This run uses the ASAP7 PDK with modified .lib files. The gates' delay, capacitance and power values were changed, so the results differ from those of the original ASAP7. The other PDK files (.lef, .gds, wire RC) are unchanged.

**src/rtl/cdm16_pkg.sv**
```systemverilog
// Shared encodings for the CdM-16 ALU slice.
// Operation classes, function codes and CVZN flag layout.
package cdm16_pkg;

    localparam logic [2:0] OP_ADDR  = 3'd0;
    localparam logic [2:0] OP_LOGIC = 3'd1;
    localparam logic [2:0] OP_ARITH = 3'd2;
    localparam logic [2:0] OP_SHIFT = 3'd3;
    localparam logic [2:0] OP_EXT   = 3'd4;

    localparam logic [2:0] F_AND = 3'd0;
    localparam logic [2:0] F_OR  = 3'd1;
    localparam logic [2:0] F_XOR = 3'd2;
    localparam logic [2:0] F_BIC = 3'd3;
    localparam logic [2:0] F_NOT = 3'd4;

    localparam logic [2:0] F_ADD = 3'd0;
    localparam logic [2:0] F_SUB = 3'd1;
    localparam logic [2:0] F_CMP = 3'd2;
    localparam logic [2:0] F_NEG = 3'd3;

    localparam logic [2:0] SH_SHL  = 3'd0;
    localparam logic [2:0] SH_SHR  = 3'd1;
    localparam logic [2:0] SH_SHRA = 3'd2;
    localparam logic [2:0] SH_ROL  = 3'd3;
    localparam logic [2:0] SH_ROR  = 3'd4;

    localparam logic [2:0] X_SXT  = 3'd0;
    localparam logic [2:0] X_ZXT  = 3'd1;
    localparam logic [2:0] X_SWAB = 3'd2;

    localparam int FLAG_C = 3;
    localparam int FLAG_V = 2;
    localparam int FLAG_Z = 1;
    localparam int FLAG_N = 0;

    typedef struct packed {
        logic c;
        logic v;
        logic z;
        logic n;
    } cvzn_t;

    // Two's-complement overflow of x + y (+cin) given the result sign.
    function automatic logic add_ovf(
        input logic [15:0] x,
        input logic [15:0] y,
        input logic [15:0] s
    );
        return (x[15] == y[15]) && (s[15] != x[15]);
    endfunction

endpackage

```
**src/rtl/cdm16_alu_if.sv**
```systemverilog
// Operand/result bundle between the CdM-16 decoder and its ALU.
// The decoder side is master; the ALU is slave.
interface cdm16_alu_if;
    logic [15:0] A;
    logic [15:0] B;
    logic        Cin;
    logic [2:0]  op_type;
    logic [2:0]  func;
    logic [2:0]  shif_count_ni;
    logic        flags_we;
    logic [15:0] S;
    logic [3:0]  CVZN;
    logic [3:0]  flags_q;

    modport master (
        output A, B, Cin, op_type, func, shif_count_ni, flags_we,
        input  S, CVZN, flags_q
    );

    modport slave (
        input  A, B, Cin, op_type, func, shif_count_ni, flags_we,
        output S, CVZN, flags_q
    );
endinterface

```
**src/rtl/cdm16_shifter.sv**
```systemverilog
// Combinational barrel shift/rotate by 1..8 with carry-out.
// Carry is the last bit shifted or rotated out.
module cdm16_shifter
    import cdm16_pkg::*;
(
    input  logic [15:0] a,
    input  logic [2:0]  func,
    input  logic [2:0]  cnt_ni,
    output logic [15:0] s,
    output logic        c
);

    logic [4:0]  n;
    logic [16:0] shl_t;
    logic [16:0] shr_t;
    logic [16:0] sra_t;
    logic [31:0] rol_t;
    logic [31:0] ror_t;

    assign n = {2'b00, cnt_ni} + 5'd1;

    // Extra bit beside the operand catches the final bit pushed out.
    always_comb begin
        shl_t = {1'b0, a} << n;
        shr_t = {a, 1'b0} >> n;
        sra_t = $signed({a, 1'b0}) >>> n;
        rol_t = {a, a} << n;
        ror_t = {a, a} >> n;
    end

    always_comb begin
        s = a;
        c = 1'b0;
        unique case (1'b1)
            (func == SH_SHL): begin
                s = shl_t[15:0];
                c = shl_t[16];
            end
            (func == SH_SHR): begin
                s = shr_t[16:1];
                c = shr_t[0];
            end
            (func == SH_SHRA): begin
                s = sra_t[16:1];
                c = sra_t[0];
            end
            (func == SH_ROL): begin
                s = rol_t[31:16];
                c = rol_t[16];
            end
            (func == SH_ROR): begin
                s = ror_t[15:0];
                c = ror_t[15];
            end
            default: begin
                s = a;
                c = 1'b0;
            end
        endcase
    end

endmodule

```
**src/rtl/cdm16_alu.sv**
```systemverilog
// CdM-16 ALU: address/arith/logic/shift/ext datapath.
// CVZN flags latch on the falling clock edge.
module cdm16_alu
    import cdm16_pkg::*;
(
    input  logic         input_clock,
    input  logic         rst_n,
    cdm16_alu_if.slave   bus
);

    logic [15:0] a;
    logic [15:0] b;
    logic [2:0]  op;
    logic [2:0]  fn;

    assign a  = bus.A;
    assign b  = bus.B;
    assign op = bus.op_type;
    assign fn = bus.func;

    logic [15:0] add_x;
    logic [15:0] add_y;
    logic        add_c;
    logic [16:0] sum;
    logic        sum_v;

    // SUB/CMP and NEG reuse the adder with inverted operands.
    always_comb begin
        add_x = a;
        add_y = b;
        add_c = bus.Cin;
        if (op == OP_ARITH) begin
            unique case (1'b1)
                (fn == F_SUB),
                (fn == F_CMP): begin
                    add_y = ~b;
                    add_c = ~bus.Cin;
                end
                (fn == F_NEG): begin
                    add_x = 16'h0000;
                    add_y = ~a;
                    add_c = 1'b1;
                end
                default: begin
                    add_y = b;
                end
            endcase
        end
    end

    assign sum   = {1'b0, add_x} + {1'b0, add_y} + {16'h0000, add_c};
    assign sum_v = add_ovf(add_x, add_y, sum[15:0]);

    logic [15:0] logic_s;

    always_comb begin
        logic_s = a;
        unique case (1'b1)
            (fn == F_AND): logic_s = a & b;
            (fn == F_OR):  logic_s = a | b;
            (fn == F_XOR): logic_s = a ^ b;
            (fn == F_BIC): logic_s = a & ~b;
            (fn == F_NOT): logic_s = ~a;
            default:       logic_s = a;
        endcase
    end

    logic [15:0] ext_s;

    always_comb begin
        ext_s = a;
        unique case (1'b1)
            (fn == X_SXT):  ext_s = {{8{a[7]}}, a[7:0]};
            (fn == X_ZXT):  ext_s = {8'h00, a[7:0]};
            (fn == X_SWAB): ext_s = {a[7:0], a[15:8]};
            default:        ext_s = a;
        endcase
    end

    logic [15:0] sh_s;
    logic        sh_c;

    cdm16_shifter u_shifter (
        .a      (a),
        .func   (fn),
        .cnt_ni (bus.shif_count_ni),
        .s      (sh_s),
        .c      (sh_c)
    );

    logic [15:0] res;
    logic        res_c;
    logic        res_v;

    always_comb begin
        res   = a;
        res_c = 1'b0;
        res_v = 1'b0;
        unique case (1'b1)
            (op == OP_ADDR): begin
                res   = sum[15:0];
                res_c = sum[16];
                res_v = sum_v;
            end
            (op == OP_LOGIC): begin
                res = logic_s;
            end
            (op == OP_ARITH): begin
                if (fn <= F_NEG) begin
                    res   = sum[15:0];
                    res_c = sum[16];
                    res_v = sum_v;
                end
            end
            (op == OP_SHIFT): begin
                res   = sh_s;
                res_c = sh_c;
            end
            (op == OP_EXT): begin
                res = ext_s;
            end
            default: begin
                res = a;
            end
        endcase
    end

    cvzn_t flags;

    always_comb begin
        flags   = '0;
        flags.c = res_c;
        flags.v = res_v;
        flags.z = (res == 16'h0000);
        flags.n = res[15];
    end

    assign bus.S    = res;
    assign bus.CVZN = flags;

    logic [3:0] flags_r;

    // Falling edge keeps the latch in step with the register file.
    always_ff @(negedge input_clock or negedge rst_n) begin
        if (!rst_n) begin
            flags_r <= 4'b0000;
        end else if (bus.flags_we) begin
            flags_r <= flags;
        end
    end

    assign bus.flags_q = flags_r;

endmodule

```
**src/flat_wrapper.sv**
```systemverilog
// flat-port wrapper written by rule: the top's interface ports become plain ports
module cdm16_alu_flat import cdm16_pkg::*;
  (input_clock, rst_n, bus_A, bus_B, bus_Cin, bus_op_type, bus_func, bus_shif_count_ni, bus_flags_we, bus_S, bus_CVZN, bus_flags_q);
  cdm16_alu_if bus_i ();
  input  logic input_clock;
  input  logic rst_n;
  input wire logic [$bits(bus_i.A)-1:0] bus_A;
  input wire logic [$bits(bus_i.B)-1:0] bus_B;
  input wire logic [$bits(bus_i.Cin)-1:0] bus_Cin;
  input wire logic [$bits(bus_i.op_type)-1:0] bus_op_type;
  input wire logic [$bits(bus_i.func)-1:0] bus_func;
  input wire logic [$bits(bus_i.shif_count_ni)-1:0] bus_shif_count_ni;
  input wire logic [$bits(bus_i.flags_we)-1:0] bus_flags_we;
  output wire logic [$bits(bus_i.S)-1:0] bus_S;
  output wire logic [$bits(bus_i.CVZN)-1:0] bus_CVZN;
  output wire logic [$bits(bus_i.flags_q)-1:0] bus_flags_q;
  assign bus_i.A = bus_A;
  assign bus_i.B = bus_B;
  assign bus_i.Cin = bus_Cin;
  assign bus_i.op_type = bus_op_type;
  assign bus_i.func = bus_func;
  assign bus_i.shif_count_ni = bus_shif_count_ni;
  assign bus_i.flags_we = bus_flags_we;
  assign bus_S = bus_i.S;
  assign bus_CVZN = bus_i.CVZN;
  assign bus_flags_q = bus_i.flags_q;
  cdm16_alu u_core (.input_clock(input_clock), .rst_n(rst_n), .bus(bus_i));
endmodule
```
**config.mk**
```make
export PLATFORM = asap7
export DESIGN_NAME = cdm16_alu_flat
export DESIGN_NICKNAME = d
export VERILOG_FILES = /design/src/rtl/cdm16_pkg.sv /design/src/rtl/cdm16_alu_if.sv /design/src/rtl/cdm16_shifter.sv /design/src/rtl/cdm16_alu.sv /design/src/flat_wrapper.sv
export SDC_FILE = /design/constraint.sdc
export NUM_CORES = 1
export LEC_CHECK = 0
export ABC_CLOCK_PERIOD_IN_PS = 1592
export BUFFER_PORTS_ARGS = -buffer_cell BUFx3_ASAP7_75t_R
export CAP_MARGIN = 15
export CELL_PAD_IN_SITES_DETAIL_PLACEMENT = 0
export CELL_PAD_IN_SITES_GLOBAL_PLACEMENT = 2
export CORE_UTILIZATION = 39
export CORNER = TC
export CTS_BUF_LIST = BUFx4_ASAP7_75t_R BUFx8_ASAP7_75t_R
export DETAILED_ROUTE_END_ITERATION = 10
export PLACE_DENSITY_LB_ADDON = 0.1
export SKIP_LAST_GASP = 1
export SLEW_MARGIN = 0
export SYNTH_ARGS = -nofsm -noshare
export SYNTH_HDL_FRONTEND = slang
export SYNTH_SLANG_ARGS = --single-unit
export TC_NLDM_LIB_FILES = /design/modified/asap7sc7p5t_AO_RVT_TT_nldm_211120.lib /design/modified/asap7sc7p5t_INVBUF_RVT_TT_nldm_220122.lib /design/modified/asap7sc7p5t_OA_RVT_TT_nldm_211120.lib /design/modified/asap7sc7p5t_SIMPLE_RVT_TT_nldm_211120.lib /design/modified/asap7sc7p5t_SEQ_RVT_TT_nldm_220123.lib
```
**constraint.sdc**
```tcl
# times in ps, capacitances in fF
create_clock -name input_clock -period 1592 [get_ports input_clock]
set_clock_uncertainty 5 [all_clocks]
set_input_delay 159.2 -clock input_clock [delete_from_list [all_inputs] [get_ports input_clock]]
set_output_delay 159.2 -clock input_clock [all_outputs]
set_load 2 [all_outputs]
```
**asap7_excerpts/config.mk**
```make
# Excerpt of asap7/config.mk
# A value set with ?= is a default, which the design's own settings replace.
export DONT_USE_CELLS          = *x1p*_ASAP7* *xp*_ASAP7*
export DONT_USE_CELLS          += SDF* ICG*
export IO_PLACER_H             ?= M4
export IO_PLACER_V             ?= M5
export MIN_ROUTING_LAYER       ?= M2
export MIN_CLK_ROUTING_LAYER   ?= M4
export MAX_ROUTING_LAYER       ?= M7
```
**asap7_excerpts/tech.lef**
```lef
# Excerpt of asap7/lef/asap7_tech_1x_201209.lef
LAYER M1
  TYPE ROUTING ;
  DIRECTION VERTICAL ;
  PITCH 0.036 ;
  WIDTH 0.018 ;
END M1
LAYER M2
  TYPE ROUTING ;
  DIRECTION HORIZONTAL ;
  WIDTH 0.018 ;
  PITCH 0.045 0.036 ;
END M2
LAYER M3
  TYPE ROUTING ;
  DIRECTION VERTICAL ;
  PITCH 0.036 ;
  WIDTH 0.018 ;
END M3
LAYER M4
  TYPE ROUTING ;
  DIRECTION HORIZONTAL ;
  PITCH 0.048 ;
  WIDTH 0.024 ;
END M4
LAYER M5
  TYPE ROUTING ;
  DIRECTION VERTICAL ;
  PITCH 0.048 ;
  WIDTH 0.024 ;
END M5
LAYER M6
  TYPE ROUTING ;
  DIRECTION HORIZONTAL ;
  PITCH 0.064 ;
  WIDTH 0.032 ;
END M6
LAYER M7
  TYPE ROUTING ;
  DIRECTION VERTICAL ;
  PITCH 0.064 ;
  WIDTH 0.032 ;
  TYPE ROUTING ;
  DIRECTION VERTICAL ;
END M7
# Excerpt of asap7/lef/asap7sc7p5t_28_R_1x_220121a.lef
SITE asap7sc7p5t
  CLASS CORE ;
  SIZE 0.054 BY 0.270 ;
END asap7sc7p5t
```
**asap7_excerpts/setRC.tcl**
```tcl
# Excerpt of asap7/setRC.tcl
# kohm/um and fF/um, for estimates until the routed wires are extracted.
set_layer_rc -layer M2 -resistance 4.62311E-02 -capacitance 1.84542E-01
set_layer_rc -layer M3 -resistance 3.63251E-02 -capacitance 1.53955E-01
set_layer_rc -layer M4 -resistance 2.03083E-02 -capacitance 1.89434E-01
set_layer_rc -layer M5 -resistance 1.93005E-02 -capacitance 1.71593E-01
set_layer_rc -layer M6 -resistance 1.18619E-02 -capacitance 1.76146E-01
set_layer_rc -layer M7 -resistance 1.25311E-02 -capacitance 1.47030E-01
set_wire_rc -signal -resistance 3.23151E-02 -capacitance 1.73323E-01
set_wire_rc -clock -resistance 5.13971E-02 -capacitance 1.44549E-01
```
**asap7_excerpts/modified/cells.lib**
```liberty
/* Modified .lib (not the original ASAP7 values) */
/* An excerpt, not the whole library; the values are the modified ones that the flow read. It holds,
   for a selection of cell families, the type with the most total area after synthesis of run 1. The
   tables are samples, cut to their first index points. Units and nominal conditions, the same in
   each file, are given once. Everything else is left out. */
/* /design/modified/asap7sc7p5t_AO_RVT_TT_nldm_211120.lib (modified) */
library (asap7sc7p5t_AO_RVT_TT_nldm_211120) {
  delay_model : table_lookup;
  capacitive_load_unit (1,ff);
  leakage_power_unit : "1pW";
  time_unit : "1ps";
  voltage_unit : "1V";
  input_threshold_pct_fall : 50;
  input_threshold_pct_rise : 50;
  nom_voltage : 0.7;
  output_threshold_pct_fall : 50;
  output_threshold_pct_rise : 50;
  slew_lower_threshold_pct_fall : 10;
  slew_lower_threshold_pct_rise : 10;
  slew_upper_threshold_pct_fall : 90;
  slew_upper_threshold_pct_rise : 90;
  lu_table_template (delay_template_7x7_x1) {
    variable_1 : input_net_transition;
    variable_2 : total_output_net_capacitance;
  }
  power_lut_template (power_template_7x7_x1) {
    variable_1 : input_transition_time;
    variable_2 : total_output_net_capacitance;
  }
  cell (AO21x1_ASAP7_75t_R) {
    area : 0.08748;
    leakage_power () {
      value : 58.2398;
    }
    pin (Y) {
      direction : output;
      function : "(A1 * A2) + (B)";
      timing () {
        related_pin : "A1";
        timing_sense : positive_unate;
        timing_type : combinational;
        cell_rise (delay_template_7x7_x1) {
          index_1 ("5, 10, 20");
          index_2 ("0.72, 1.44, 2.88");
          values ( \
            "24.4013, 29.1907, 37.8934", \
            "26.0227, 30.8097, 39.5045", \
            "29.001, 33.7931, 42.5056" \
          );
        }
      }
      internal_power () {
        related_pin : "B";
        when : "(!A1 * !A2)";
        rise_power (power_template_7x7_x1) {
          index_1 ("5, 10, 20");
          index_2 ("0.72, 1.44, 2.88");
          values ( \
            "0.0747933, 0.0777932, 0.0802493", \
            "0.0717149, 0.0745454, 0.0770917", \
            "0.0686986, 0.0710842, 0.0742975" \
          );
        }
      }
    }
    pin (A1) {
      direction : input;
      capacitance : 0.550465;
    }
    pin (A2) {
      direction : input;
      capacitance : 0.56432;
    }
    pin (B) {
      direction : input;
      capacitance : 0.56503;
    }
  }
}
/* /design/modified/asap7sc7p5t_INVBUF_RVT_TT_nldm_220122.lib (modified) */
library (asap7sc7p5t_INVBUF_RVT_TT_nldm_211120) {
  lu_table_template (delay_template_7x7_x1) {
    variable_1 : input_net_transition;
    variable_2 : total_output_net_capacitance;
  }
  cell (BUFx2_ASAP7_75t_R) {
    area : 0.0729;
    leakage_power () {
      value : 88.6769;
    }
    pin (Y) {
      direction : output;
      function : "A";
      timing () {
        related_pin : "A";
        timing_sense : positive_unate;
        timing_type : combinational;
        cell_rise (delay_template_7x7_x1) {
          index_1 ("5, 10");
          index_2 ("1.44, 2.88");
          values ( \
            "34.4496, 41.1943", \
            "38.0658, 44.6688" \
          );
        }
      }
    }
    pin (A) {
      direction : input;
      capacitance : 0.454137;
    }
  }
  cell (INVx1_ASAP7_75t_R) {
    area : 0.04374;
    leakage_power () {
      value : 29.1605;
    }
    pin (Y) {
      direction : output;
      function : "!A";
      timing () {
        related_pin : "A";
        timing_sense : negative_unate;
        timing_type : combinational;
        cell_rise (delay_template_7x7_x1) {
          index_1 ("5, 10");
          index_2 ("0.72, 1.44");
          values ( \
            "11.4659, 16.3365", \
            "14.4409, 19.2824" \
          );
        }
      }
    }
    pin (A) {
      direction : input;
      capacitance : 0.663323;
    }
  }
}
/* /design/modified/asap7sc7p5t_OA_RVT_TT_nldm_211120.lib (modified) */
library (asap7sc7p5t_OA_RVT_TT_nldm_211120) {
  lu_table_template (delay_template_7x7_x1) {
    variable_1 : input_net_transition;
    variable_2 : total_output_net_capacitance;
  }
  power_lut_template (power_template_7x7_x1) {
    variable_1 : input_transition_time;
    variable_2 : total_output_net_capacitance;
  }
  cell (OA21x2_ASAP7_75t_R) {
    area : 0.10206;
    leakage_power () {
      value : 92.4674;
    }
    pin (Y) {
      direction : output;
      function : "(A1 * B) + (A2 * B)";
      timing () {
        related_pin : "A1";
        timing_sense : positive_unate;
        timing_type : combinational;
        cell_rise (delay_template_7x7_x1) {
          index_1 ("5, 10, 20");
          index_2 ("1.44, 2.88, 5.76");
          values ( \
            "37.2318, 43.7415, 55.0401", \
            "39.9163, 46.4216, 57.7062", \
            "45.7595, 52.166, 63.4704" \
          );
        }
      }
      internal_power () {
        related_pin : "B";
        when : "(!A1 * A2)";
        rise_power (power_template_7x7_x1) {
          index_1 ("5, 10, 20");
          index_2 ("1.44, 2.88, 5.76");
          values ( \
            "0.0995466, 0.104357, 0.109238", \
            "0.0974243, 0.10209, 0.107095", \
            "0.095026, 0.097186, 0.102622" \
          );
        }
      }
    }
    pin (A1) {
      direction : input;
      capacitance : 0.515856;
    }
    pin (A2) {
      direction : input;
      capacitance : 0.543949;
    }
    pin (B) {
      direction : input;
      capacitance : 0.532568;
    }
  }
}
/* /design/modified/asap7sc7p5t_SIMPLE_RVT_TT_nldm_211120.lib (modified) */
library (asap7sc7p5t_SIMPLE_RVT_TT_nldm_211120) {
  lu_table_template (delay_template_7x7_x1) {
    variable_1 : input_net_transition;
    variable_2 : total_output_net_capacitance;
  }
  power_lut_template (power_template_7x7_x1) {
    variable_1 : input_transition_time;
    variable_2 : total_output_net_capacitance;
  }
  cell (AND3x1_ASAP7_75t_R) {
    area : 0.08748;
    leakage_power () {
      value : 48.3648;
    }
    pin (Y) {
      direction : output;
      function : "(A * B * C)";
      timing () {
        related_pin : "A";
        timing_sense : positive_unate;
        timing_type : combinational;
        cell_rise (delay_template_7x7_x1) {
          index_1 ("5, 10");
          index_2 ("0.72, 1.44");
          values ( \
            "39.4258, 46.2341", \
            "41.7582, 48.6517" \
          );
        }
      }
      internal_power () {
        related_pin : "C";
        rise_power (power_template_7x7_x1) {
          index_1 ("5, 10");
          index_2 ("0.72, 1.44, 2.88");
          values ( \
            "0.0749968, 0.0782683, 0.0817846", \
            "0.0725306, 0.0756522, 0.0791895" \
          );
        }
      }
    }
    pin (A) {
      direction : input;
      capacitance : 0.524882;
    }
    pin (B) {
      direction : input;
      capacitance : 0.492183;
    }
    pin (C) {
      direction : input;
      capacitance : 0.491538;
    }
  }
  cell (MAJx2_ASAP7_75t_R) {
    area : 0.13122;
    leakage_power () {
      value : 119.951;
    }
    pin (Y) {
      direction : output;
      function : "(A * B) + (A * C) + (B * C)";
      timing () {
        related_pin : "A";
        timing_sense : positive_unate;
        timing_type : combinational;
        cell_rise (delay_template_7x7_x1) {
          index_1 ("5, 10, 20");
          index_2 ("1.44, 2.88");
          values ( \
            "22.8968, 26.9598", \
            "24.4554, 28.5103", \
            "27.8732, 31.9122" \
          );
        }
      }
    }
    pin (A) {
      direction : input;
      capacitance : 0.645427;
    }
    pin (B) {
      direction : input;
      capacitance : 1.21793;
    }
    pin (C) {
      direction : input;
      capacitance : 1.03573;
    }
  }
  cell (NAND2x1_ASAP7_75t_R) {
    area : 0.08748;
    leakage_power () {
      value : 47.4425;
    }
    pin (Y) {
      direction : output;
      function : "(!A) + (!B)";
      timing () {
        related_pin : "A";
        timing_sense : negative_unate;
        timing_type : combinational;
        cell_rise (delay_template_7x7_x1) {
          index_1 ("5, 10, 20");
          index_2 ("0.72, 1.44");
          values ( \
            "15.1506, 19.4783", \
            "17.655, 22.1248", \
            "22.996, 27.3816" \
          );
        }
      }
    }
    pin (A) {
      direction : input;
      capacitance : 0.861459;
    }
    pin (B) {
      direction : input;
      capacitance : 0.861588;
    }
  }
  cell (NOR2x1_ASAP7_75t_R) {
    area : 0.08748;
    leakage_power () {
      value : 34.4664;
    }
    pin (Y) {
      direction : output;
      function : "(!A * !B)";
      timing () {
        related_pin : "A";
        timing_sense : negative_unate;
        timing_type : combinational;
        cell_rise (delay_template_7x7_x1) {
          index_1 ("5, 10");
          index_2 ("0.72, 1.44");
          values ( \
            "14.6239, 19.0447", \
            "16.9931, 21.4488" \
          );
        }
      }
    }
    pin (A) {
      direction : input;
      capacitance : 1.07146;
    }
    pin (B) {
      direction : input;
      capacitance : 1.08838;
    }
  }
  cell (OR3x1_ASAP7_75t_R) {
    area : 0.08748;
    leakage_power () {
      value : 43.4661;
    }
    pin (Y) {
      direction : output;
      function : "(A) + (B) + (C)";
      timing () {
        related_pin : "A";
        timing_sense : positive_unate;
        timing_type : combinational;
        cell_rise (delay_template_7x7_x1) {
          index_1 ("5, 10");
          index_2 ("0.72, 1.44, 2.88");
          values ( \
            "20.0901, 24.7111, 33.4929", \
            "22.6204, 27.2327, 36.0283" \
          );
        }
      }
    }
    pin (A) {
      direction : input;
      capacitance : 0.538273;
    }
    pin (B) {
      direction : input;
      capacitance : 0.503286;
    }
    pin (C) {
      direction : input;
      capacitance : 0.503547;
    }
  }
  cell (TIEHIx1_ASAP7_75t_R) {
    area : 0.04374;
    leakage_power () {
      value : 0.324428;
    }
    pin (H) {
      direction : output;
      function : "1";
    }
  }
  cell (XNOR2x2_ASAP7_75t_R) {
    area : 0.16038;
    leakage_power () {
      value : 113.538;
    }
    pin (Y) {
      direction : output;
      function : "(A * B) + (!A * !B)";
      timing () {
        related_pin : "A";
        timing_sense : positive_unate;
        timing_type : combinational;
        when : "B";
        cell_rise (delay_template_7x7_x1) {
          index_1 ("5, 10, 20");
          index_2 ("1.44, 2.88, 5.76");
          values ( \
            "30.8349, 36.0387, 44.9753", \
            "32.4606, 37.6638, 46.6022", \
            "35.6262, 40.8121, 49.7173" \
          );
        }
      }
    }
    pin (A) {
      direction : input;
      capacitance : 0.962928;
    }
    pin (B) {
      direction : input;
      capacitance : 0.930945;
    }
  }
}
/* /design/modified/asap7sc7p5t_SEQ_RVT_TT_nldm_220123.lib (modified) */
library (asap7sc7p5t_SEQ_RVT_TT_nldm_220123) {
  lu_table_template (delay_template_7x7) {
    variable_1 : input_net_transition;
    variable_2 : total_output_net_capacitance;
  }
  cell (DFFASRHQNx1_ASAP7_75t_R) {
    area : 0.37908;
    leakage_power () {
      value : 118.308;
    }
    pin (QN) {
      direction : output;
      function : "IQN";
      timing () {
        related_pin : "CLK";
        timing_sense : non_unate;
        timing_type : rising_edge;
        cell_rise (delay_template_7x7) {
          index_1 ("5, 10, 20");
          index_2 ("0.72, 1.44, 2.88");
          values ( \
            "56.9275, 62.6846, 72.1518", \
            "58.8419, 64.5971, 74.0707", \
            "62.5664, 68.3408, 77.8042" \
          );
        }
      }
    }
    pin (CLK) {
      direction : input;
      capacitance : 0.402722;
    }
    pin (D) {
      direction : input;
      capacitance : 0.488661;
    }
    pin (RESETN) {
      direction : input;
      capacitance : 0.643617;
    }
    pin (SETN) {
      direction : input;
      capacitance : 0.939122;
    }
    ff (IQN,IQNN) {
      clear : "!SETN";
      clocked_on : "CLK";
      next_state : "!D";
      preset : "!RESETN";
    }
  }
}
```
Results with the modified .lib:
Word-level counts from Yosys, hierarchy flattened
Index checks and enable logic that the tools add are counted.
{"block": "word_totals", "in_bits": 45, "elab_cells": 48, "ff_bits": 4, "output_inout_bits": 24}
{"block": "classes", "shifts": 5, "muxes": 16, "n_eq_ne": 10, "n_lt_le_gt_ge": 1, "addsub": 3, "reduce_logical": 5, "n_bitwise": 7}
{"op": "$pmux W16 S5", "count": 3}
{"op": "$mux W16", "count": 4}
{"op": "$pmux W16 S3", "count": 1}
{"op": "$and A16 B16 Y16", "count": 2}
{"op": "$not A16 Y16", "count": 2}
{"op": "$pmux W16 S2", "count": 1}
{"op": "$shl A32 B5 Y32", "count": 1}
{"op": "$shr A32 B5 Y16", "count": 1}
{"op": "$add A16 B16 Y17", "count": 1}
{"op": "$add A17 B1 Y17", "count": 1}
{"op": "$shl A16 B5 Y17", "count": 1}
{"op": "$shr A17 B5 Y17", "count": 1}
{"op": "$sshr A17 B5 Y17", "count": 1}
{"op": "$logic_not A16 Y1", "count": 1}
{"op": "$or A16 B16 Y16", "count": 1}
{"op": "$xor A16 B16 Y16", "count": 1}
{"op": "$eq A3 B2 Y1 const B", "count": 4}
{"op": "$eq A3 B1 Y1 const B", "count": 2}
{"op": "$eq A3 B3 Y1 const B", "count": 2}
{"op": "$logic_not A3 Y1", "count": 2}
{"op": "$pmux W1 S5", "count": 1}
{"op": "$add A3 B1 Y4 const B", "count": 1}
{"op": "$pmux W1 S2", "count": 2}
{"op": "$le A3 B2 Y1 const B", "count": 1}
{"op": "other kinds (7)", "count": 9}

Logic depth before layout (Yosys ltp)
Gate-level depths: netlist of run 1.
{"block": "depth", "word_depth": 10, "mapped_depth": 20, "mapped_depth_nobuf": 15}

Cells and area by module
A second synthesis of run 1 with hierarchy kept.
{"block": "unflattened", "cells_unflattened": 957, "area_unflattened_um2": 99.027}
{"mod": "cdm16_alu", "area_per_inst_um2": 65.639, "cells_each": 627, "instances": 1, "seq_area_each_um2": 1.516}
{"mod": "cdm16_shifter", "area_per_inst_um2": 33.388, "cells_each": 330, "instances": 1, "seq_area_each_um2": 0.000}

Use of the excerpt's cells after synthesis of run 1
{"lib_cell": "AO21x1", "count": 108, "area_um2": 9.448}
{"lib_cell": "OA21x2", "count": 88, "area_um2": 8.981}
{"lib_cell": "AND3x1", "count": 74, "area_um2": 6.474}
{"lib_cell": "BUFx2", "count": 83, "area_um2": 6.051}
{"lib_cell": "NAND2x1", "count": 60, "area_um2": 5.249}
{"lib_cell": "OR3x1", "count": 35, "area_um2": 3.062}
{"lib_cell": "INVx1", "count": 54, "area_um2": 2.362}
{"lib_cell": "NOR2x1", "count": 27, "area_um2": 2.362}
{"lib_cell": "XNOR2x2", "count": 13, "area_um2": 2.085}
{"lib_cell": "DFFASRHQNx1", "count": 4, "area_um2": 1.516}
{"lib_cell": "MAJx2", "count": 7, "area_um2": 0.919}
{"lib_cell": "TIEHIx1", "count": 1, "area_um2": 0.044}
{"lib_cell": "other types (39)", "count": 441, "area_um2": 54.121}
{"lib_cell": "all cells", "count": 995, "area_um2": 102.672}

Results with the modified .lib:
==> impl_results.md, run 1 <==
* Status: complete, but fails checks
* Failing checks: negative setup slack
* Combinational share of power at between 90% and 100%
* Vias in the first global route at roughly 9900
* Clock power frac at 5.5%
* CTS root buf: BUFx4
* VDD IR max at around 0.00036 V
* Ys flop type: DFFASRHQNx1
* Avg Synthesized Cell Area at ~0.10 um2
* Rel. slew slack at between 40% and 50%
* Routed WL at just over 4 mm
* Starting DRC count in detailed routing at ~330
* Routed vias at between 10000 and 15000
* FP Rows at between 50 and 60
* HPWL after DPL at around 3.3 mm
* Clock transition at the registers of the reported paths at 18 ps
* GPL Wtd Cong at between 0.6 and 0.7
* Register area share after synthesis at around 1.5%
* Fraction of registers with async set or reset after synthesis at 100%
* Max reg flops at 4
* WHS Path Cells at 2
* Synth Register Bits at 4
* Worst Hold Path EP: u_core.bus.flags_q[3]$_DFFE_NN0P_
* HP Start: u_core.bus.flags_q[3]$_DFFE_NN0P_
* CTS hold repair buffers at 0
* Ranking of synthesized cells by area: AO21x1, OA21x2, OA211x2
* Cell Pwr Density at approximately 740 nW/um2
* Routed vias/inst at 8.56
* Worst Path Required at about 900 ps
* Largest net degree at the start of global routing at 36
* DRT antenna net count at 0
* Most common cell in the netlist: AO21x1
* Max Slew Vio Count at 0
* Later-pin clock latency in the skew report at between 100 and 150 ps
* Endpoints failing setup at 4
* RSZ-0062 raised after global routing: yes
* Synth area leader: AO21x1
* CP Max Fanout at 23
* WS Path Type: in2reg
* Die width at roughly 18 um
* Clk buf depth at 2
* Wirelength per Cell at around 3 um
* Mapped Cells at ~1000
* TritonCTS clock tree: done
* Total CTS buffers at 3
* Ant diodes at 0
* Worst-Margin Slew at 175 ps
* CP Launch Type: input pin
* First-pass GRT wire length at about 6 mm
* Most frequent cells after synthesis: AO21x1, OA21x2, BUFx2
* Share of cells above drive strength 1 at 55.1%
* Die ar. at between 300 and 400 um2
* Final hold vios at 0
* CP arrival at 997 ps
* Setup TNS at -308 ps
* H-tree levels at 1
* Worst reg2reg path endpoint: u_core.bus.flags_q[3]$_DFFE_NN0P_
* NetSw at 50.8 uW
* Final Non-Filler Cells at between 1000 and 1500
* First-pass DRT Iterations at 4
* Setup WS post-layout at -101 ps
* Port bufs at 68
* Post-synth top area share at a little under a tenth
* Die height at approximately 18 um
* Static Leak at roughly 0.064 uW
* Endpoint type of the worst setup path: flip-flop
* Fin Hold WS at roughly 90 ps
* Int Power at between 40 and 50 uW
* Total track usage at roughly 14%
* Cell area after synthesis at 103 um2
* Sw Share at between 50% and 60%
* Initial Util at roughly 40%
* Synth unique cells at 51
* Reg-to-reg setup timing slack at ~1400 ps
* RR Startpoint: u_core.bus.flags_q[3]$_DFFE_NN0P_
* Syn. warnings at 1
* Hold crit path type: reg2reg
* Placed cells at ~1300
* Maxcap violations at 0
* GRT overflow at 0
* Layout area overhead at 27.1%
* Post-layout net count at about 1300
* Worst R2R Path Depth at 2
* CTS sink cnt at 4
* Ports at 69
* Core area at roughly 260 um2
* DR DRC count at 0
* Sequential share of power at roughly 2.1%
-- cell type report --
| class | count | area (um2) |
|---|---|---|
| fillers | 1523 | 127 |
| clock inverters | 4 | 0.175 |
| well taps | 118 | 3.44 |
| inverters | 56 | 2.57 |
| repair buffers | 356 | 32.8 |
| flip-flops and latches | 4 | 1.52 |
| clock buffers | 3 | 0.306 |
| tie cells | 4 | 0.175 |
| multi-input cells | 818 | 89.5 |
-- power by group through the flow --
stage	combinational, uW	sequential [uW]	clock, uW
5_1_grt	92.7	2.09	5.78
4_1_cts	88.2	2.08	5.47
3_5_place_dp	87.2	2.13	0.616
6_report	89.4	2.08	5.35
3_3_place_gp	87.2	2.13	0.616
2_1_floorplan	58.1	2.11	0.616
-- per-stage QoR --
step | instance area, um2 | util, % | total power, uW | worst slack, ps
2_1_floorplan | 104 | - | 60.8 | -296
3_3_place_gp | 129 | 50.0 | 89.9 | -256
3_5_place_dp | 129 | 50.0 | 90.0 | -267
4_1_cts | 130 | 50.6 | 95.7 | -102
5_1_grt | 131 | 50.7 | 101 | -120
6_report | 131 | 50.7 | 96.9 | -101
-- logic make-up after synthesis --
kind of cell | after synthesis | synth area share [%]
DFF | 4 | 1.48
AOI/OAI and AO/OA | 434 | 50.3
buffers and inverters | 172 | 11.9
and+or+nand+nor | 357 | 32.2
other | 1 | 0.0426
adders and majority gates | 8 | 1.09
xor gates and xnor gates | 19 | 2.98
-- layer usage --
layer | global-route usage, % | wire [um] | vias to the layer above
M6 | 0 | 0 | 0
M1 | - | - | 4235
M4 | 2.75 | 485 | 91
M7 | 0 | 0 | -
M5 | 1.75 | 86 | 0
M2 | 35.2 | 1540 | 6409
M3 | 30.1 | 1990 | 937
-- layout by cell type (no fill, tap or decap), drive strengths merged, types with 7 or more instances in the layout --
master | Yosys | layout
AOI21 | 23 | 23
AOI22 | 8 | 8
OR4 | 17 | 17
AOI211 | 19 | 19
AO221 | 40 | 40
OR3 | 36 | 36
AND4 | 11 | 11
INV | 57 | 60
XNOR2 | 14 | 14
AND3 | 74 | 74
AO211 | 15 | 15
OR2 | 30 | 30
MAJ | 7 | 7
BUF | 115 | 359
NOR2 | 28 | 28
NOR3 | 7 | 7
OAI21 | 23 | 23
AND5 | 13 | 13
NAND2 | 60 | 60
AO21 | 110 | 110
AO32 | 16 | 16
OA21 | 88 | 88
AND2 | 73 | 73
OA211 | 64 | 64
-- worst max-delay path by stage --
stage | start | end | slack (ps) | cells past startpoint
final | bus_func[0] | u_core.bus.flags_q[1]$_DFFE_NN0P_ | -101 | 15
after global routing | bus_func[0] | u_core.bus.flags_q[1]$_DFFE_NN0P_ | -120 | 16
after detailed placement | bus_func[1] | u_core.bus.flags_q[1]$_DFFE_NN0P_ | -267 | 16
after CTS | bus_func[0] | u_core.bus.flags_q[1]$_DFFE_NN0P_ | -102 | 16
after floorplan | bus_func[0] | u_core.bus.flags_q[1]$_DFFE_NN0P_ | -296 | 19
after global placement | bus_func[1] | u_core.bus.flags_q[1]$_DFFE_NN0P_ | -256 | 16
-- critical path, stage by stage --
cell and delay [ps]:
BUFx12f 27, BUFx6f 40, BUFx3 84, NOR2x1 115, BUFx3 107, AOI21x1 28, OAI21x1 24, OA21x2 53
AO221x1 45, AO221x1 65, OR2x2 52, AOI211x1 24, AO211x2 47, AND5x2 75, AO32x1 40
-- timing repair --
item | 4_1_cts | 5_1_grt
pin swaps | 19 | 7
resized for setup | 13 | 2
setup buffers | 5 | 4
setup endpoints to repair | 4 | 4
Note: power is estimated with default switching activity, not from simulation.
==> run 2, diff against run 1 <==
- CORE_UTILIZATION: 39 -> 38
- CTS_BUF_LIST: BUFx4_ASAP7_75t_R BUFx8_ASAP7_75t_R -> BUFx16f_ASAP7_75t_R
- SKIP_CTS_REPAIR_TIMING: default -> 1
Results with the modified .lib:
==> run 2 against run 1 <==
Compared with the run above: the run still ends with negative setup slack unresolved; wire length rose by 1.2%; non-clock buffer count fell by 1; flip-flop and latch count did not move; utilization fell by 1.2 points; total power rose by 9.9%; clock-buffer cell count did not move; critical endpoint unchanged; largest power group unchanged.
==> impl_results.md, run 2 (same netlist as run 1, synthesis figures left out) <==
* DRT antenna net count at 0
* Reg-to-reg setup timing slack at between 1000 and 1500 ps
* Share of cells above drive strength 1 at a little under three fifths
* Combinational share of power at 84.3%
* Ports at a little under 70
* Failing checks: negative setup slack
* HPWL after DPL at 3.41 mm
* Design area at between 100 and 150 um2
* Clock power frac at between 10% and 20%
* Worst Hold Path EP: u_core.bus.flags_q[3]$_DFFE_NN0P_
* Hold crit path type: reg2reg
* M3 WL post-DR at 1.96 mm
* Placed cell areas at 129 um2
* Setup WS post-layout at -137 ps
* Worst reg2reg path endpoint: u_core.bus.flags_q[0]$_DFFE_NN0P_
* CTS sink cnt at 4
* Largest net degree at the start of global routing at 34
* Initial Util at slightly below 40%
* Int Power at between 50 and 60 uW
* VDD IR max at between 0.0009 and 0.001 V
* Status: complete, but fails checks
* Maxcap violations at 0
* Ant diodes at 0
* Wl on M2 at roughly 1.6 mm
* CP Max Fanout at 6
* Layout area overhead at 28.0%
* Port bufs at just under 70
* Wirelength per Cell at between 3 and 4 um
* Worst-Margin Slew at 180 ps
* GRT overflow at 0
* Final hold vios at 0
* Most frequent cells in the layout: BUFx3, AO21x1, OA21x2
* Final Non-Filler Cells at roughly 1400
* Endpoint type of the worst setup path: flip-flop
* Worst Path Required at between 800 and 900 ps
* Die ar. at 340 um2
* M4 WL at roughly 490 um
* TritonCTS clock tree: done
* Die height at 18.4 um
* Endpoints failing setup at 4
* Total track usage at around 14%
* First-pass GRT wire length at between 5 and 6 mm
* Post-layout net count at 1292
* RR Startpoint: u_core.bus.flags_q[0]$_DFFE_NN0P_
* H-tree levels at 1
* HP Start: u_core.bus.flags_q[3]$_DFFE_NN0P_
* WHS Path Cells at 2
* Clk buf depth at 2
* DR DRC count at 0
* CP arrival at ~1000 ps
* Most common cell after layout, fill and taps aside: BUFx3
* FP Rows at 60
* Core area at ~270 um2
* Static Leak at between 0.06 and 0.07 uW
* Sw Share at 48.8%
* Sequential share of power at approximately 2.0%
* Max Slew Vio Count at 0
* Die width at 18.4 um
* CTS root buf: BUFx16f
* Total CTS buffers at 3
* Max reg flops at 4
* Vias in the first global route at between 9000 and 10000
* Routed WL at 4.14 mm
* Starting DRC count in detailed routing at between 300 and 400
* RSZ-0062 raised after global routing: yes
* GPL Wtd Cong at ~0.63
* NetSw at around 52 uW
* WS Path Type: in2reg
* Worst R2R Path Depth at 2
* First-pass DRT Iterations at 4
* Placed cells at approximately 1400
* CP Launch Type: input pin
* Rel. slew slack at between 40 and 50%
* Fill count at between 1500 and 2000
* Routed vias at approximately 12000
* Later-pin clock latency in the skew report at a little over 90 ps
* Routed vias/inst at 8.51
* Cell Pwr Density at just over 800 nW/um2
* Clock transition at the registers of the reported paths at ~14 ps
## run 2: metrics by stage
| stage | setup TNS, ps | hold WS [ps] | util [%] | power [uW] | worst slack [ps] |
|---|---|---|---|---|---|
| 3_5_place_dp | -945 | 90.8 | 48.6 | 90.1 | -268 |
| 5_1_grt | -525 | 92.4 | 49.6 | 110 | -148 |
| 6_report | -461 | 89.9 | 49.6 | 106 | -137 |
| 4_1_cts | -553 | 90.6 | 49.0 | 104 | -166 |
| 2_1_floorplan | -1093 | 86.2 | - | 60.8 | -296 |
| 3_3_place_gp | -893 | 90.1 | 48.6 | 90.2 | -248 |
## run 2: how the worst max path moves through the flow
stage | end | start | cells past startpoint | slack (ps)
6_report | u_core.bus.flags_q[1]$_DFFE_NN0P_ | bus_op_type[2] | 18 | -137
5_1_grt | u_core.bus.flags_q[1]$_DFFE_NN0P_ | bus_func[0] | 16 | -148
4_1_cts | u_core.bus.flags_q[1]$_DFFE_NN0P_ | bus_func[0] | 16 | -166
3_5_place_dp | u_core.bus.flags_q[1]$_DFFE_NN0P_ | bus_func[0] | 16 | -268
3_3_place_gp | u_core.bus.flags_q[1]$_DFFE_NN0P_ | bus_func[0] | 16 | -248
2_1_floorplan | u_core.bus.flags_q[1]$_DFFE_NN0P_ | bus_func[0] | 19 | -296
## run 2: cell type report
class                   count  area [um2]  share of cell area (%)
clock buffers               3       0.962                   0.732
clock inverters             4       0.175                   0.133
inverters                  56        2.58                    1.96
multi-input cells         818        89.6                    68.2
flip-flops and latches      4        1.52                    1.15
well taps                 120        3.50                    2.66
tie cells                   4       0.175                   0.133
repair buffers            355        32.9                    25.0
## run 2: layer usage
| layer | global-route usage [%] | share of wire, % | vias up |
|---|---|---|---|
| M4 | 2.83 | 12 | 81 |
| M5 | 1.50 | 1.9 | 0 |
| M2 | 34.9 | 39 | 6419 |
| M1 | - | - | 4234 |
| M7 | 0 | 0 | - |
| M6 | 0 | 0 | 0 |
| M3 | 28.5 | 47 | 873 |
## run 2: power by group through the flow
stage | Clock [uW] | Sequential (uW) | Combinational, uW
floorplan | 0.616 | 2.11 | 58.1
global placement | 0.616 | 2.13 | 87.4
detailed placement | 0.616 | 2.13 | 87.4
CTS | 14.7 | 2.10 | 87.6
global route | 15.1 | 2.10 | 93.1
finish | 14.6 | 2.09 | 89.8
## run 2: worst max-delay path, cell delays in order
cell and delay [ps]:
BUFx4f 34, OR2x6 44, OR4x1 64, AND2x4 46, AO221x1 52, FAx1 49, BUFx3 75, AND2x4 46
AOI22x1 19, AOI22x1 29, OA221x2 55, BUFx3 45, XNOR2x2 49, AO21x1 39, NOR3x1 25, OA211x2 57
AND5x2 68, AO32x1 43
==> run 3, diff against run 2 <==
- CTS_BUF_LIST: BUFx16f_ASAP7_75t_R -> BUFx8_ASAP7_75t_R BUFx16f_ASAP7_75t_R
Results with the modified .lib:
==> run 3 against run 2 <==
Compared with the run above: the run still ends with negative setup slack unresolved; worst hold slack improved by 0.12 ps; clock power decreased by 45%; combinational power about the same; sequential share of layout area about the same; wire length about the same; critical path depth unchanged; via count about the same; design area decreased by 0.33%; total power decreased by 6.1%; non-clock buffer count unchanged; die area unchanged; largest power group unchanged.
==> impl_results.md, run 3 (same netlist as run 1, synthesis figures left out) <==
* Status: complete, but fails checks
* Failing checks: negative setup slack
* Worst Path Required at between 800 and 900 ps
* Placed cells at ~1400
* Total CTS buffers at 3
* Post-layout net count at between 1000 and 1500
* Critical-path top delay cell: BUFx3
* Worst path depth at 18
* CP Launch Type: input pin
* Final hold vios at 0
* Ant diodes at 0
* GPL Wtd Cong at 0.630
* DR DRC count at 0
* Ports at 69
* Critical path cell sequence: BUFx3, INVx3, OR4x1, AND2x4, AO221x1, FAx1, BUFx3, AND2x4, AOI22x1, AOI22x1, OA221x2, BUFx3, XNOR2x2, AO21x1, NOR3x1, OA211x2, AND5x2, AO32x1
* CP delay by family, top: compound AO/OA/AOI/OAI gates
* RSZ-0062 raised after global routing: yes
* Rel. slew slack at between 40 and 50%
* Routed vias/inst at between 8 and 9
* WP buf/inv at 4
* WHS Path Cells at 2
* Critical Path Max Stage Delay at roughly 74 ps
* Combinational share of power at 89.8%
* CP most frequent cell: BUFx3
* Max Slew Vio Count at 0
* Later-pin clock latency in the skew report at 114 ps
* Hold crit path type: reg2reg
* GRT overflow at 0
* Most frequent cells in the layout: BUFx3, AO21x1, OA21x2
* Vias in the first global route at about 9800
* Share of cells above drive strength 1 at approximately 55%
* Worst-Margin Slew at 178 ps
* Starting DRC count in detailed routing at 305
* Endpoint type of the worst setup path: flip-flop
* Routed vias at between 10000 and 15000
* Port bufs at 68
* Clock transition at the registers of the reported paths at approximately 17 ps
* FP Rows at 60
* First-pass DRT Iterations at 4
* Total track usage at between 10% and 20%
* Layout area overhead at 27.5%
* Die ar. at roughly 340 um2
* Final Core Density at 49.4%
* Routed WL at just over 4 mm
* Endpoints failing setup at 4
* Initial Util at 38.7%
* Wirelength per Cell at 3.04 um
* Sequential share of power at ~2.1%
* Clock power frac at under 10%
* CTS sink cnt at 4
* HPWL after DPL at about 3.4 mm
* Die height at about 18 um
* First-pass GRT wire length at between 5 and 6 mm
* WS Path Type: in2reg
* Maxcap violations at 0
* H-tree levels at 1
* Clk buf depth at 2
* CTS root buf: BUFx8
* DRT antenna net count at 0
* CP Max Fanout at 7
* Die width at 18.4 um
* TritonCTS clock tree: done
* Cell Pwr Density at around 760 nW/um2
* Sw Share at between 50% and 60%
* Core area at 265 um2
* CP arrival at 1001 ps
* VDD IR max at ~0.00052 V
* Tot Pwr at around 100 uW
* Static Leak at roughly 0.064 uW
* Max reg flops at 4
* Final Non-Filler Cells at around 1400
* NetSw at between 50 and 60 uW
* Setup WS post-layout at -115 ps
* Int Power at between 40 and 50 uW
* Worst R2R Path Depth at 2
* Most common cell after layout, fill and taps aside: BUFx3
* Largest net degree at the start of global routing at 34
[run 3: path summary, 6_finish.rpt]
kind | from | to | slack [ps]
max in group asynchronous | rst_n | u_core.bus.flags_q[0]$_DFFE_NN0P_ | 734
worst max register to register | u_core.bus.flags_q[0]$_DFFE_NN0P_ | u_core.bus.flags_q[0]$_DFFE_NN0P_ | 1428
worst min register to register | u_core.bus.flags_q[3]$_DFFE_NN0P_ | u_core.bus.flags_q[3]$_DFFE_NN0P_ | 90
min in group asynchronous | rst_n | u_core.bus.flags_q[1]$_DFFE_NN0P_ | 833
worst max-delay path | bus_op_type[1] | u_core.bus.flags_q[1]$_DFFE_NN0P_ | -115
worst min-delay path | u_core.bus.flags_q[3]$_DFFE_NN0P_ | u_core.bus.flags_q[3]$_DFFE_NN0P_ | 90
[run 3: worst reg2reg max path: cells and delay by family (launching register included)]
family	cells	stage delay [ps]
AO/OA/AOI/OAI	1	21
flip-flops	1	69
AND/OR/NAND/NOR	1	49
[run 3: power groups by stage]
stage,Sequential [uW],Combinational [uW],Clock [uW]
6_report,2.08,89.8,8.07
5_1_grt,2.10,93.1,8.50
4_1_cts,2.09,87.6,8.14
3_5_place_dp,2.13,87.4,0.616
3_3_place_gp,2.13,87.4,0.616
2_1_floorplan,2.11,58.1,0.616
[run 3: per-stage QoR]
step	hold WS, ps	setup TNS (ps)	area, um2	worst slack (ps)
after floorplan	86.2	-1093	104	-296
after global placement	90.1	-893	129	-248
after detailed placement	90.8	-945	129	-268
after CTS	90.7	-462	130	-143
after global routing	92.4	-431	131	-126
final	90.0	-368	131	-115
[run 3: routing by layer]
layer / wire, um / global-route usage [%] / vias up
M7: 0 / 0 / -
M4: 500 / 2.78 / 62
M1: - / - / 4233
M5: 65 / 1.50 / 0
M6: 0 / 0 / 0
M2: 1600 / 34.9 / 6448
M3: 1970 / 28.5 / 870
[run 3: layout make-up]
class | count | area, um2
inverter | 56 | 2.58
multi-input combinational | 818 | 89.6
tie | 4 | 0.175
clock buffer | 3 | 0.525
tap | 120 | 3.50
fill | 1589 | 134
clock inverter | 4 | 0.175
timing repair buffer | 355 | 32.9
sequential | 4 | 1.52
